`config.mk`:
```
export PLATFORM = asap7
export DESIGN_NAME = pc_fetch_unit
export DESIGN_NICKNAME = d
export VERILOG_FILES = /design/src/rtl/cpu_pkg.sv /design/src/rtl/pc_next_sel.sv /design/src/rtl/pc_fetch_unit.sv
export SDC_FILE = /design/constraint.sdc
export NUM_CORES = 1
export LEC_CHECK = 0
export ABC_CLOCK_PERIOD_IN_PS = 285
export BUFFER_PORTS_ARGS = -buffer_cell BUFx2_ASAP7_75t_R
export CAP_MARGIN = 20
export CORE_UTILIZATION = 50
export CORNER = BC
export DETAILED_ROUTE_END_ITERATION = 6
export PLACE_DENSITY = 0.81
export RECOVER_POWER = 100
export SYNTH_ARGS = -nofsm -noshare
export SYNTH_HDL_FRONTEND = slang
export SYNTH_SLANG_ARGS = --single-unit
```
`constraint.sdc`:
```
# times in ps, capacitances in fF
create_clock -name clock -period 285 [get_ports clock]
set_input_delay 0 -clock clock [delete_from_list [all_inputs] [get_ports clock]]
set_output_delay 0 -clock clock [all_outputs]
set_load 5 [all_outputs]
```
`src/rtl/cpu_pkg.sv`:
```
// rtl/cpu_pkg.sv - shared fetch-stage types and constants
package cpu_pkg;

    typedef enum logic [1:0] {
        IDLE  = 2'd0,
        REQ   = 2'd1,
        ISSUE = 2'd2
    } fetch_state_t;

    localparam logic [31:0] RESET_PC_DEFAULT = 32'h0000_0000;
    localparam int          PC_AHEAD_DEFAULT = 8;
    localparam int          WORD_BYTES       = 4;

endpackage

```
`src/rtl/pc_next_sel.sv`:
```
// rtl/pc_next_sel.sv - next-pc selection: word-aligned branch target or sequential pc+4
module pc_next_sel
    import cpu_pkg::*;
#(
    parameter int ADDR_W = 32
) (
    input  logic [ADDR_W-1:0] pc,
    input  logic              branch_taken,
    input  logic [ADDR_W-1:0] branch_target,
    output logic [ADDR_W-1:0] pc_plus4,
    output logic [ADDR_W-1:0] pc_next
);

    localparam logic [ADDR_W-1:0] STEP       = ADDR_W'(WORD_BYTES);
    localparam logic [ADDR_W-1:0] ALIGN_MASK = ~ADDR_W'(WORD_BYTES - 1);

    assign pc_plus4 = pc + STEP;
    // Masking keeps every target bit in the expression while forcing word alignment.
    assign pc_next  = branch_taken ? (branch_target & ALIGN_MASK) : pc_plus4;

endmodule

```
`src/rtl/pc_fetch_unit.sv`:
```
// rtl/pc_fetch_unit.sv - program counter and req/ack instruction fetch stage
module pc_fetch_unit
    import cpu_pkg::*;
#(
    parameter int                ADDR_W   = 32,
    parameter logic [ADDR_W-1:0] RESET_PC = ADDR_W'(RESET_PC_DEFAULT),
    parameter int                PC_AHEAD = PC_AHEAD_DEFAULT
) (
    input  logic              clock,
    input  logic              reset_n,
    input  logic              stall,
    input  logic              branch_taken,
    input  logic [ADDR_W-1:0] branch_target,
    output logic              imem_req,
    output logic [ADDR_W-1:0] imem_addr,
    input  logic              imem_ack,
    input  logic [31:0]       imem_rdata,
    output logic [31:0]       instr,
    output logic              instr_valid,
    output logic [ADDR_W-1:0] pc,
    output logic [ADDR_W-1:0] pc_plus4,
    output logic [ADDR_W-1:0] r15
);

    fetch_state_t      state_q;
    logic [ADDR_W-1:0] pc_q;
    logic [ADDR_W-1:0] pc_d;
    logic [31:0]       instr_q;
    logic              instr_valid_q;
    logic              imem_req_q;

    pc_next_sel #(
        .ADDR_W (ADDR_W)
    ) u_pc_next_sel (
        .pc            (pc_q),
        .branch_taken  (branch_taken),
        .branch_target (branch_target),
        .pc_plus4      (pc_plus4),
        .pc_next       (pc_d)
    );

    // Outputs are registered alongside the state so they never glitch on input changes.
    always_ff @(posedge clock or negedge reset_n) begin
        if (!reset_n) begin
            state_q       <= IDLE;
            pc_q          <= RESET_PC;
            instr_q       <= 32'h0;
            instr_valid_q <= 1'b0;
            imem_req_q    <= 1'b0;
        end else begin
            case (state_q)
                IDLE: begin
                    state_q    <= REQ;
                    imem_req_q <= 1'b1;
                end
                REQ: begin
                    if (imem_ack) begin
                        instr_q       <= imem_rdata;
                        instr_valid_q <= 1'b1;
                        imem_req_q    <= 1'b0;
                        state_q       <= ISSUE;
                    end
                end
                ISSUE: begin
                    if (!stall) begin
                        pc_q          <= pc_d;
                        instr_valid_q <= 1'b0;
                        imem_req_q    <= 1'b1;
                        state_q       <= REQ;
                    end
                end
                default: begin
                    state_q       <= IDLE;
                    instr_valid_q <= 1'b0;
                    imem_req_q    <= 1'b0;
                end
            endcase
        end
    end

    assign pc          = pc_q;
    assign imem_addr   = pc_q;
    assign instr       = instr_q;
    assign instr_valid = instr_valid_q;
    assign imem_req    = imem_req_q;
    assign r15         = pc_q + ADDR_W'(PC_AHEAD);

endmodule
```
Word-level counts from Yosys, hierarchy flattened

Cells that the tools add are included.
Widths: inputs -> output; s select.

Mux-type cells: 10
$add $sub $neg: 2
Reduce and logical (&&, ||, !) cells: 5
Equal/unequal tests: 4
Bitwise gates (word level): 2

Operator list:

| operator              | number |
|---|---|
| $add 32x3->32 const B | 1 |
| $add 32x4->32 const B | 1 |
| $mux 32               | 1 |
| $pmux 1 s3            | 2 |
| $pmux 2 s3            | 1 |
| $reduce_and 2->1      | 3 |
| $mux 1                | 4 |
| $mux 2                | 2 |
| $ne 2x2->1 const B    | 2 |
| $reduce_and 3->1      | 1 |
| $eq 2x1->1 const B    | 1 |
| $eq 2x2->1 const B    | 1 |
| $logic_not 2->1       | 1 |
| $not 1->1             | 2 |

Output and inout port bits: 162
Register bits after elaboration: 68
Input port bits: 69
Logic and storage cells: 28

Longest topological paths before layout

Gate-level depths: netlist of run 1.

Depth after elaboration: 3
Mapped depth: 8
Depth with buffers taken out: 5

Cells and area by module

A second synthesis of run 1 with hierarchy kept.

Cell total of the unflattened synthesis: 589
Area total of the unflattened synthesis: 73.119 µm²

Modules (own cells, without submodules):

| module        | cells each | sequential area each (µm²) | instances | area an instance (µm²) |
|---|---|---|---|---|
| pc_fetch_unit | 402        | 25.398                     | 1         | 53.232 |
| pc_next_sel   | 187        | 0.000                      | 1         | 19.887 |

Worst setup path after synthesis of run 1

OpenSTA, ideal clock, no wires.

Kind: reg2reg
Start: reg pc_q[3], in the netlist imem_addr[3]
End: reg pc_q[16], in the netlist imem_addr[16]
Buffers on the path: 2
Cell stages (with the launch flop): 8
Library setup time: 14.8 ps
Data required time: 270.2 ps
Arrival: 234.0 ps
Setup slack: 36.2 ps
Period minus slack after synthesis: 248.8 ps
Cell sequence: DFFASRHQNx1 > BUFx4f > OR5x1 > BUFx3 > OR3x2 > OA21x2 > NOR2x1 > OA211x2

Longest elaborated chain between the ends: 2

RTL lines:

| item                   | line                | RTL |
|---|---|---|
| start, declared        | pc_fetch_unit.sv:26 | `logic [ADDR_W-1:0] pc_q;` |
| start signal, assigned | pc_fetch_unit.sv:66 | `pc_q <= pc_d;` |
| $add 32x3->32          | pc_next_sel.sv:17   | `assign pc_plus4 = pc + STEP;` |
| net pc_plus4[16]       | pc_fetch_unit.sv:21 | `output logic [ADDR_W-1:0] pc_plus4,` |
| $mux 32                | pc_next_sel.sv:19   | `assign pc_next = branch_taken ? (branch_target & ALIGN_MASK) : pc_plus4;` |

The timed path passes the listed nets, and every way through them passes these cells.
A chain may end at the register's enable or synchronous reset.

Final worst setup path of run 1

Start: reg pc_q[5], in the netlist imem_addr[5]
End: out r15[18]

Longest elaborated chain between the ends: 1

RTL lines:

| item          | line                | RTL |
|---|---|---|
| $add 32x4->32 | pc_fetch_unit.sv:86 | `assign r15 = pc_q + ADDR_W'(PC_AHEAD);` |
| end, declared | pc_fetch_unit.sv:22 | `output logic [ADDR_W-1:0] r15` |

No other way between the ends.

==> metrics.csv, run 1 <==
metric;value;unit
run status;finished, final reports clean;
Placer Congestion;0.580;
clk buf depth;2;
cell count after synthesis;539;
CP endpoint kind;output pin;
Yosys reg bits;65;
CTS tree;done;
Worst-path clk slew;18;ps
top post-synthesis cells by area;DFFASRHQNx1 37%, AO21x1 7.7%, BUFx2 7.4%;
relative slew slack;21.5;%
total of warnings raised by yosys;1;
switching share of power;48.6;%
RSZ-0062 raised after global routing;yes;
DP Worst Slack;48.8;ps
fraction of layout cells with a size suffix above 1;53.7;%
Slowest cell on crit path;DFFASRHQNx1;
M3 Resource Use GR;27.9;%
CTS root buffer;BUFx4;
top cell type's share of synthesized area;36.8;%
CP arrival;279;ps
# setup viols final;0;
die area;184;um2
Inserted Diodes;0;
internal power;1670;uW
largest area contributor in the netlist;DFFASRHQNx1;
vias per cell;6.58;
Lkg Pwr;0.0526;uW
main combinational cell family by area after synthesis;simple AND/OR/NAND/NOR gates;
clk sinks;65;
syn_area_per_cell;0.124;um2
Comb pwr share;68.3;%
Slew @ Worst Pin;251;ps
crit path cell chain;OR4x1 -> BUFx3 -> OR4x1 -> BUFx3 -> OR3x1 -> XNOR2x2 -> BUFx2;
Initial DRT Pass Iterations;4;
adder and majority gate portion of the synthesized area;0;%
crit path time final;279;ps
P_sw;1580;uW
dpl hpwl;1.37;mm
final setup margin;6.44;ps
M4 GRT Util;5.01;%
IO Count;231;
Compound-Gate Fraction of Synth Area;19.1;%
reg2reg setup slack;12;ps
clk_skew;2.84;ps
Worst-Skew Late Latency;46;ps
Most Crowded Layer GR;M3;
# port buffers;220;
Top delay family on crit path;simple AND/OR/NAND/NOR gates;
remaining global-route overflow;0;
# nets final;1010;
xor/xnor share of the synthesized area;6.95;%
cells on worst reg2reg path;6;
Max-Cap Viols;0;
Clock power frac;9.5;%
initial core utilization;51.3;%
critical path depth;7;
die height;13.6;um
simple-gate area share of the yosys netlist;23.1;%
register area;24.6;um2
DRC;0;
GRT M2 Usage;27.2;%
largest net degree at the start of global routing;66;
Synth cell types;34;
Cell Pwr Density;33300;nW/um2
core box area;130;um2
total number of vias;6775;
vias in the first global route;6470;
area grow syn2layout;46.1;%
Total Routed Length;2.09;mm
Die X;13.6;um
post-route ant nets;0;
Crit Reg-Reg Startpoint;imem_req$_DFFE_PN0P_;
WP buf/inv;3;
Max IR drop VDD;11800;uV
WHS;1.16;ps
Worst Path Max Fanout;7;
Startpoint Class;flip-flop;
Tot GR Track Use;13.3;%
r2r endpoint;instr[8]$_DFFE_PN0P_;
Worst Hold Class;in -> reg;
crit path kind;reg -> out;
# fillers;615;
Final Hold Fails;0;
area of the multi-input gates;32.9;um2
Critical path origin;imem_addr[5]$_DFFE_PN0P_;
first-pass GRT wire length;3.12;mm
sequential area share after synthesis;36.8;%
Synth Cell Area;66.9;um2
Reg power frac;22.2;%
Rows;42;
Routed WL per cell;2.03;um
Critical Path Sink;r15[18];
final core utilization;74.9;%
worst path required time;285;ps
CTS buffer count;9;
crit-path max cell delay;59;ps
Slew Limit Fails;0;
H-tree depth;3;
Tcrit/Tclk final;97.7;%
First DRT Iteration DRCs;173;
Peak Freq;3590;MHz
==> metal layers <==
metal	up-vias	wire [um]
M1	2463	-
M2	3481	609
M3	679	1040
M4	148	309
M5	4	125
M6	0	3
M7	-	0
==> area by class of cell <==
type | instances | area share [%]
multi-input cells | 321 | 33.7
repair buffers | 398 | 29.9
flip-flops and latches | 65 | 25.2
tie cells | 73 | 3.27
clock inverters | 2 | 0.179
clock buffers | 14 | 1.97
well taps | 84 | 2.51
inverters | 73 | 3.27
==> how the worst min path moves through the flow <==
stage / endpoint / slack (ps) / from / cells after the start
floorplan: imem_addr[10]$_DFFE_PN0P_ / -17 / reset_n / 0
global placement: imem_req$_DFFE_PN0P_ / 12 / stall / 2
detailed placement: imem_req$_DFFE_PN0P_ / 13 / stall / 2
CTS: instr[21]$_DFFE_PN0P_ / 0.01 / imem_rdata[21] / 5
global route: imem_addr[11]$_DFFE_PN0P_ / 0.2 / branch_target[11] / 5
finish: instr[20]$_DFFE_PN0P_ / 1 / imem_rdata[20] / 5
==> repair_timing <==
action                                  in CTS  in global routing
endpoints found under the hold margin       65                  2
pin swaps                                    0                  1
setup buffers                                2                  8
hold buffers                               146                  2
gates resized for setup                      0                  3
endpoints found under the setup margin       1                  8
==> power by group through the flow <==
stage / sequential (uW) / clock [uW] / combinational, uW
finish: 721 / 309 / 2220
global route: 730 / 322 / 2280
CTS: 723 / 309 / 2180
detailed placement: 735 / 0 / 2020
global placement: 730 / 0 / 2010
floorplan: 702 / 0 / 1600
==> kinds of logic after synthesis <==
logic type | count (synthesis)
AO/OA/AOI/OAI | 124
other | 2
AND/OR/NAND/NOR | 168
XOR/XNOR | 29
flip-flops | 65
buffers and inverters | 151
==> worst min-delay path, stage by stage <==
cell	delay, ps
BUFx2	10
BUFx2	12
BUFx2	12
AO21x1	14
BUFx2	13
==> cells in the final DEF, fill, tap and decap left out, drive strengths merged <==
cell type  instances
NAND2             14
OR4               18
AOI22              1
AOI211             3
OA21              22
INV               75
TIEHI             65
OR5                6
AO21              59
AND4               2
OR3               41
DFFASRHQN         65
AO22               6
AO32               1
BUF              412
OR2                6
TIELO              8
OA33               1
OA211             10
AND2              19
AND3              12
OA22               1
NOR2              47
NOR3               3
AOI21              9
XOR2               2
OAI21             10
XNOR2             27
OAI22              1
==> stage by stage <==
stage               cell area (um2)  power [uW]  cells  TNS, ps
detailed placement             84.2        2760    856        0
finish                         97.7        3250   1030        0
floorplan                      70.0        2300    610        0
global route                   97.7        3330   1030    -1.25
CTS                            97.1        3210   1020        0
global placement               84.2        2740    856        0
==> registers in the layout, summed over array words and instances, names as in the netlist <==
name	count
state_q	1
imem_req	1
imem_addr	30
instr_valid	1
instr	32
==> synthesized netlist by cell type, drive strengths merged <==
master,count
OA21,22
NOR2,47
AND2,19
NAND2,14
AND3,12
OA22,1
INV,73
XOR2,2
OAI21,10
TIEHI,1
AO21,59
AOI21,9
XNOR2,27
TIELO,1
OAI22,1
AND4,2
OR5,6
OR2,6
BUF,78
OA211,10
AO32,1
NOR3,3
OR4,18
OA33,1
AOI211,3
AOI22,1
DFFASRHQN,65
AO22,6
OR3,41
(Power assumes the default switching activity.)
==> run 2, diff against run 1 <==
ABC_CLOCK_PERIOD_IN_PS = 350   (was 285)
CORE_UTILIZATION = 54   (was 50)
PLACE_DENSITY = 0.87   (was 0.81)
RECOVER_POWER = unset   (was 100)
clock period = 350 ps   (was 285 ps; I/O delays follow)
==> metrics.csv, run 2 (synthesized netlist as in run 1, its figures left out) <==
metric;value;unit;change
run status;complete, but fails checks;;
failing checks;negative hold slack;;
CTS root buffer;BUFx4;;
Tcrit/Tclk final;92.7;%;
area of the multi-input gates;32.9;um2;about the same
CTS buffer count;9;;unchanged
die area;172;um2;-6.3%
most frequent cells in the layout;390 x BUFx2, 73 x INVx1, 65 x DFFASRHQNx1, 65 x TIEHIx1, 59 x AO21x1;;
die height;13.1;um;-3.2%
Comb pwr share;67.1;%;-1.2 points
fraction of layout cells with a size suffix above 1;53.3;%;-0.36 points
First DRT Iteration DRCs;185;;+6.9%
vias per cell;6.75;;+2.6%
Crit Reg-Reg Startpoint;imem_addr[3]$_DFFE_PN0P_;;
Worst Path Max Fanout;13;;+6
largest net degree at the start of global routing;66;;unchanged
DR WL M3;1.14;mm;+9.8%
post-route ant nets;0;;unchanged
Routed WL per cell;2.13;um;+5.3%
post-CTS resize count;0;;unchanged
# fillers;500;;-19%
initial core utilization;56.0;%;+4.7 points
crit path cell chain;OR4x1 -> OR3x1 -> OR3x2 -> NOR2x1 -> OA21x2 -> BUFx2;;
Clock power frac;7.7;%;-1.8 points
Tot GR Track Use;14.9;%;+1.6 points
total number of vias;6902;;+1.9%
vias in the first global route;6617;;+2.3%
Post-CTS Setup Bufs;0;;-2
# nets final;1007;;-0.30%
Worst-Skew Late Latency;47;ps;about the same
Worst-path clk slew;19;ps;about the same
internal power;1260;uW;-25%
CP endpoint kind;output pin;;
clk sinks;65;;unchanged
RSZ-0062 raised after global routing;no;;
hold_buf cts;167;;+14%
wire length on M4;297;um;-3.9%
aggregate negative setup slack;0;ps;unchanged
Final Hold Fails;3;;+3
Lkg Pwr;0.0511;uW;-2.8%
first-pass GRT wire length;3.36;mm;+7.8%
DRC;0;;unchanged
clk_skew;3.63;ps;+0.788 ps
Peak Freq;3080;MHz;
Total Routed Length;2.18;mm;+4.6%
crit path kind;reg -> out;;
register area;24.6;um2;unchanged
Placer Congestion;0.583;;+0.47%
dpl hpwl;1.33;mm;-2.7%
crit path time final;325;ps;
Max IR drop VDD;14200;uV;+20%
Slew @ Worst Pin;246;ps;-4.80 ps
Slowest cell on crit path;DFFASRHQNx1;;
Reg power frac;25.2;%;+3.0 points
clk buf depth;2;;unchanged
Critical path origin;imem_addr[3]$_DFFE_PN0P_;;
CP arrival;325;ps;+46 ps
M2 wire length;601;um;-1.3%
IO Count;231;;unchanged
Initial DRT Pass Iterations;4;;unchanged
Die X;13.1;um;-3.2%
Inserted Diodes;0;;unchanged
# port buffers;220;;unchanged
H-tree depth;3;;unchanged
switching share of power;51.0;%;+2.4 points
relative slew slack;23.0;%;+1.5 points
Slew Limit Fails;0;;unchanged
cells on worst reg2reg path;5;;-1
crit-path max cell delay;68;ps;+9 ps
area grow syn2layout;44.9;%;
r2r endpoint;imem_addr[19]$_DFFE_PN0P_;;
P_sw;1310;uW;-17%
core box area;120;um2;-8.3%
CTS tree;done;;
Max-Cap Viols;0;;unchanged
remaining global-route overflow;0;;unchanged
reg2reg setup slack;60;ps;+48 ps
# setup viols final;0;;unchanged
most common cell after layout, fill and taps aside;BUFx2;;
Cell Pwr Density;26500;nW/um2;-20%
worst path required time;350;ps;+65 ps
Rows;40;;-4.8%
max reg flops;32;;unchanged
Startpoint Class;flip-flop;;
Critical Path Sink;r15[21];;
Worst Hold Class;in -> async;;
WHS;-3.57;ps;-4.73 ps
[run 2: through the flow]
step / total power [uW] / utilization, % / std cells / area [um2] / setup WS (ps)
finish: 2570 / 81.1 / 1023 / 96.9 / 25.5
global placement: 2200 / 69.2 / 837 / 82.8 / 70.3
global route: 2630 / 81.1 / 1023 / 96.9 / 18.5
floorplan: 1870 / - / 610 / 70.0 / 101
CTS: 2520 / 80.9 / 1020 / 96.7 / 30.1
detailed placement: 2210 / 69.2 / 837 / 82.8 / 68.3
[run 2: routing by layer]
layer,GRT usage (%),up-vias
M7,0,-
M4,4.97,170
M6,0,2
M2,28.4,3549
M3,32.6,722
M1,-,2457
M5,6.62,2
[run 2: cell type report]
class | instances | share of cell area, %
inverter | 73 | 3.29
tap | 80 | 2.41
clock inverter | 7 | 0.872
clock buffer | 9 | 0.948
multi-input combinational | 321 | 33.9
timing repair buffer | 395 | 29.8
tie | 73 | 3.29
sequential | 65 | 25.4
[run 2: worst min path at each step]
| stage | from | to | slack [ps] | cells after the start |
|---|---|---|---|---|
| floorplan | reset_n | imem_addr[10]$_DFFE_PN0P_ | -17 | 0 |
| global placement | stall | imem_req$_DFFE_PN0P_ | 12 | 2 |
| detailed placement | stall | imem_req$_DFFE_PN0P_ | 13 | 2 |
| CTS | branch_target[11] | imem_addr[11]$_DFFE_PN0P_ | 0.03 | 5 |
| global route | branch_target[3] | imem_addr[3]$_DFFE_PN0P_ | 0.05 | 5 |
| finish | reset_n | imem_addr[30]$_DFFE_PN0P_ | -4 | 2 |
[run 2: power groups by stage]
| stage | logic [uW] | registers, uW | clock network [uW] |
|---|---|---|---|
| finish | 1720 | 646 | 198 |
| global route | 1770 | 654 | 206 |
| CTS | 1690 | 635 | 195 |
| detailed placement | 1570 | 642 | 0 |
| global placement | 1560 | 637 | 0 |
| floorplan | 1300 | 572 | 0 |
[run 2: critical path, delay by kind of cell (launching register included)]
| family | cells | cell delay (ps) |
|---|---|---|
| buf+inv | 1 | 19 |
| flops | 1 | 68 |
| compound gates | 1 | 17 |
| simple gates | 4 | 169 |
==> run 3, diff against run 2 <==
GPL_TIMING_DRIVEN = 0   (was unset)
==> metrics.csv, run 3 (synthesized netlist as in run 1, its figures left out) <==
metric;value;unit;change
run status;complete, but fails checks;;
failing checks;negative hold slack;;
worst path required time;350;ps;about the same
RSZ-0062 raised after global routing;no;;
CTS root buffer;BUFx4;;
M2 wire length;640;um;+6.5%
most common cell after layout, fill and taps aside;BUFx2;;
# port buffers;220;;unchanged
Power, Total;2730;uW;+6.4%
Crit Reg-Reg Startpoint;imem_addr[3]$_DFFE_PN0P_;;
DR WL M3;1.30;mm;+14%
CTS buffer count;9;;unchanged
initial core utilization;56.0;%;unchanged
First DRT Iteration DRCs;126;;-32%
Top delay family on crit path;simple AND/OR/NAND/NOR gates;;
CP endpoint kind;output pin;;
die height;13.1;um;unchanged
Clock power frac;8.1;%;+0.4 points
largest net degree at the start of global routing;66;;unchanged
max reg flops;32;;unchanged
crit path time final;304;ps;-20.7 ps
crit path kind;reg -> out;;
P_sw;1360;uW;+4.2%
# fillers;422;;-16%
IO Count;231;;unchanged
remaining global-route overflow;0;;unchanged
wire length on M4;398;um;+34%
Worst Hold Class;in -> async;;
WHS;-0.998;ps;+2.57 ps
crit-path max cell delay;47;ps;-21 ps
total number of vias;7553;;+9.4%
WP buf/inv;3;;+2
Tcrit/Tclk final;86.8;%;-5.9 points
CTS tree;done;;
Slew @ Worst Pin;259;ps;+12.0 ps
Final Hold Fails;3;;unchanged
CP arrival;304;ps;-21 ps
die area;172;um2;unchanged
vias per cell;6.84;;+1.3%
Comb pwr share;70.6;%;+3.5 points
fraction of layout cells with a size suffix above 1;57.0;%;+3.6 points
Max IR drop VDD;15600;uV;+9.8%
# setup viols final;0;;unchanged
Rows;40;;unchanged
first-pass GRT wire length;3.75;mm;+12%
Startpoint Class;flip-flop;;
H-tree depth;3;;unchanged
most frequent cells in the layout;467 x BUFx2, 73 x INVx1, 65 x DFFASRHQNx1, 65 x TIEHIx1, 59 x AO21x1;;
Inserted Diodes;0;;unchanged
DRC;0;;unchanged
Die X;13.1;um;unchanged
post-CTS resize count;0;;unchanged
r2r endpoint;imem_addr[26]$_DFFE_PN0P_;;
dpl hpwl;1.52;mm;+15%
reg2reg setup slack;94;ps;+35 ps
Cell Pwr Density;26500;nW/um2;about the same
Lkg Pwr;0.0564;uW;+10%
relative slew slack;19.2;%;-3.8 points
Worst-path clk slew;19;ps;about the same
Total Routed Length;2.55;mm;+17%
Max-Cap Viols;0;;unchanged
internal power;1370;uW;+8.7%
crit path cell chain;BUFx4f -> OR5x1 -> BUFx3 -> OR4x1 -> NOR2x1 -> AO21x1 -> AND2x2 -> BUFx2;;
Placer Congestion;0.592;;+1.6%
Initial DRT Pass Iterations;3;;-1
cells on worst reg2reg path;8;;+3
switching share of power;50.0;%;-1.1 points
Slew Limit Fails;0;;unchanged
Slowest cell on crit path;DFFASRHQNx1;;
Worst Path Max Fanout;10;;-3
# nets final;1089;;+8.1%
Routed WL per cell;2.30;um;+8.0%
area grow syn2layout;54.2;%;
clk_skew;3.85;ps;+0.222 ps
post-route ant nets;0;;unchanged
clk sinks;65;;unchanged
Worst-Skew Late Latency;48;ps;about the same
Reg power frac;21.3;%;-3.9 points
clk buf depth;2;;unchanged
aggregate negative setup slack;0;ps;unchanged
vias in the first global route;7171;;+8.4%
Tot GR Track Use;17.0;%;+2.1 points
core box area;120;um2;unchanged
Peak Freq;3290;MHz;+6.8%
-- run 3: cell count changes in the layout (fill, tap and decap cells not counted), sizes merged --
cell	before	now
BUF	404	487
CKINVDC	1	0
-- run 3: per-stage QoR --
stage / hold slack, ps / worst slack, ps / std cells / instance area (um2) / util (%)
floorplan: -16.9 / 101 / 610 / 70.0 / -
finish: -0.998 / 46.2 / 1105 / 103 / 86.3
global route: 0.834 / 41.2 / 1105 / 103 / 86.3
CTS: 0.0812 / 53.3 / 1100 / 103 / 86.0
global placement: 12.6 / 107 / 910 / 88.4 / 73.9
detailed placement: 12.8 / 107 / 910 / 88.4 / 73.9
-- run 3: timing repair --
item                      CTS  global route
hold endpoints to repair   66             7
hold buffers              174             5
setup buffers               0             0
-- run 3: area by class of cell --
| type | instances | area (um2) | share of cell area, % |
|---|---|---|---|
| inverters | 73 | 3.19 | 3.10 |
| tie cells | 73 | 3.19 | 3.10 |
| repair buffers | 399 | 29.1 | 28.2 |
| plain buffers | 78 | 6.09 | 5.91 |
| multi-input cells | 321 | 32.9 | 31.9 |
| clock buffers | 10 | 1.15 | 1.12 |
| well taps | 80 | 2.33 | 2.26 |
| clock inverters | 6 | 0.583 | 0.565 |
| flip-flops and latches | 65 | 24.6 | 23.9 |
-- run 3: worst register-to-register path, delay by kind of cell, from the launching register on --
kind / cells / stage delay, ps
buffers and inverters: 3 / 59
AO/OA/AOI/OAI: 2 / 37
flip-flops: 1 / 47
AND/OR/NAND/NOR: 3 / 99
-- run 3: how the worst max path moves through the flow --
stage / slack [ps] / from / endpoint / cells past startpoint
floorplan: 101 / imem_addr[3]$_DFFE_PN0P_ / imem_addr[16]$_DFFE_PN0P_ / 7
global placement: 107 / imem_addr[3]$_DFFE_PN0P_ / pc_plus4[23] / 8
detailed placement: 107 / imem_addr[3]$_DFFE_PN0P_ / pc_plus4[23] / 8
CTS: 53 / imem_addr[3]$_DFFE_PN0P_ / pc_plus4[23] / 8
global route: 41 / imem_addr[3]$_DFFE_PN0P_ / pc_plus4[23] / 8
finish: 46 / imem_addr[3]$_DFFE_PN0P_ / pc_plus4[23] / 8
-- run 3: layer usage --
layer  vias to the layer above  GRT usage (%)  share of wire, %
M7                           -              0                 0
M6                           0              0                 0
M5                           2           8.29               8.0
M4                         216           6.08                16
M3                         930           36.7                51
M2                        3784           31.8                25
M1                        2621              -                 -
-- run 3: power groups by stage --
stage / Sequential [uW] / Clock (uW) / Combinational [uW]
floorplan: 572 / 0 / 1300
global placement: 575 / 0 / 1750
detailed placement: 579 / 0 / 1760
CTS: 572 / 214 / 1880
global route: 587 / 225 / 1970
finish: 582 / 220 / 1930
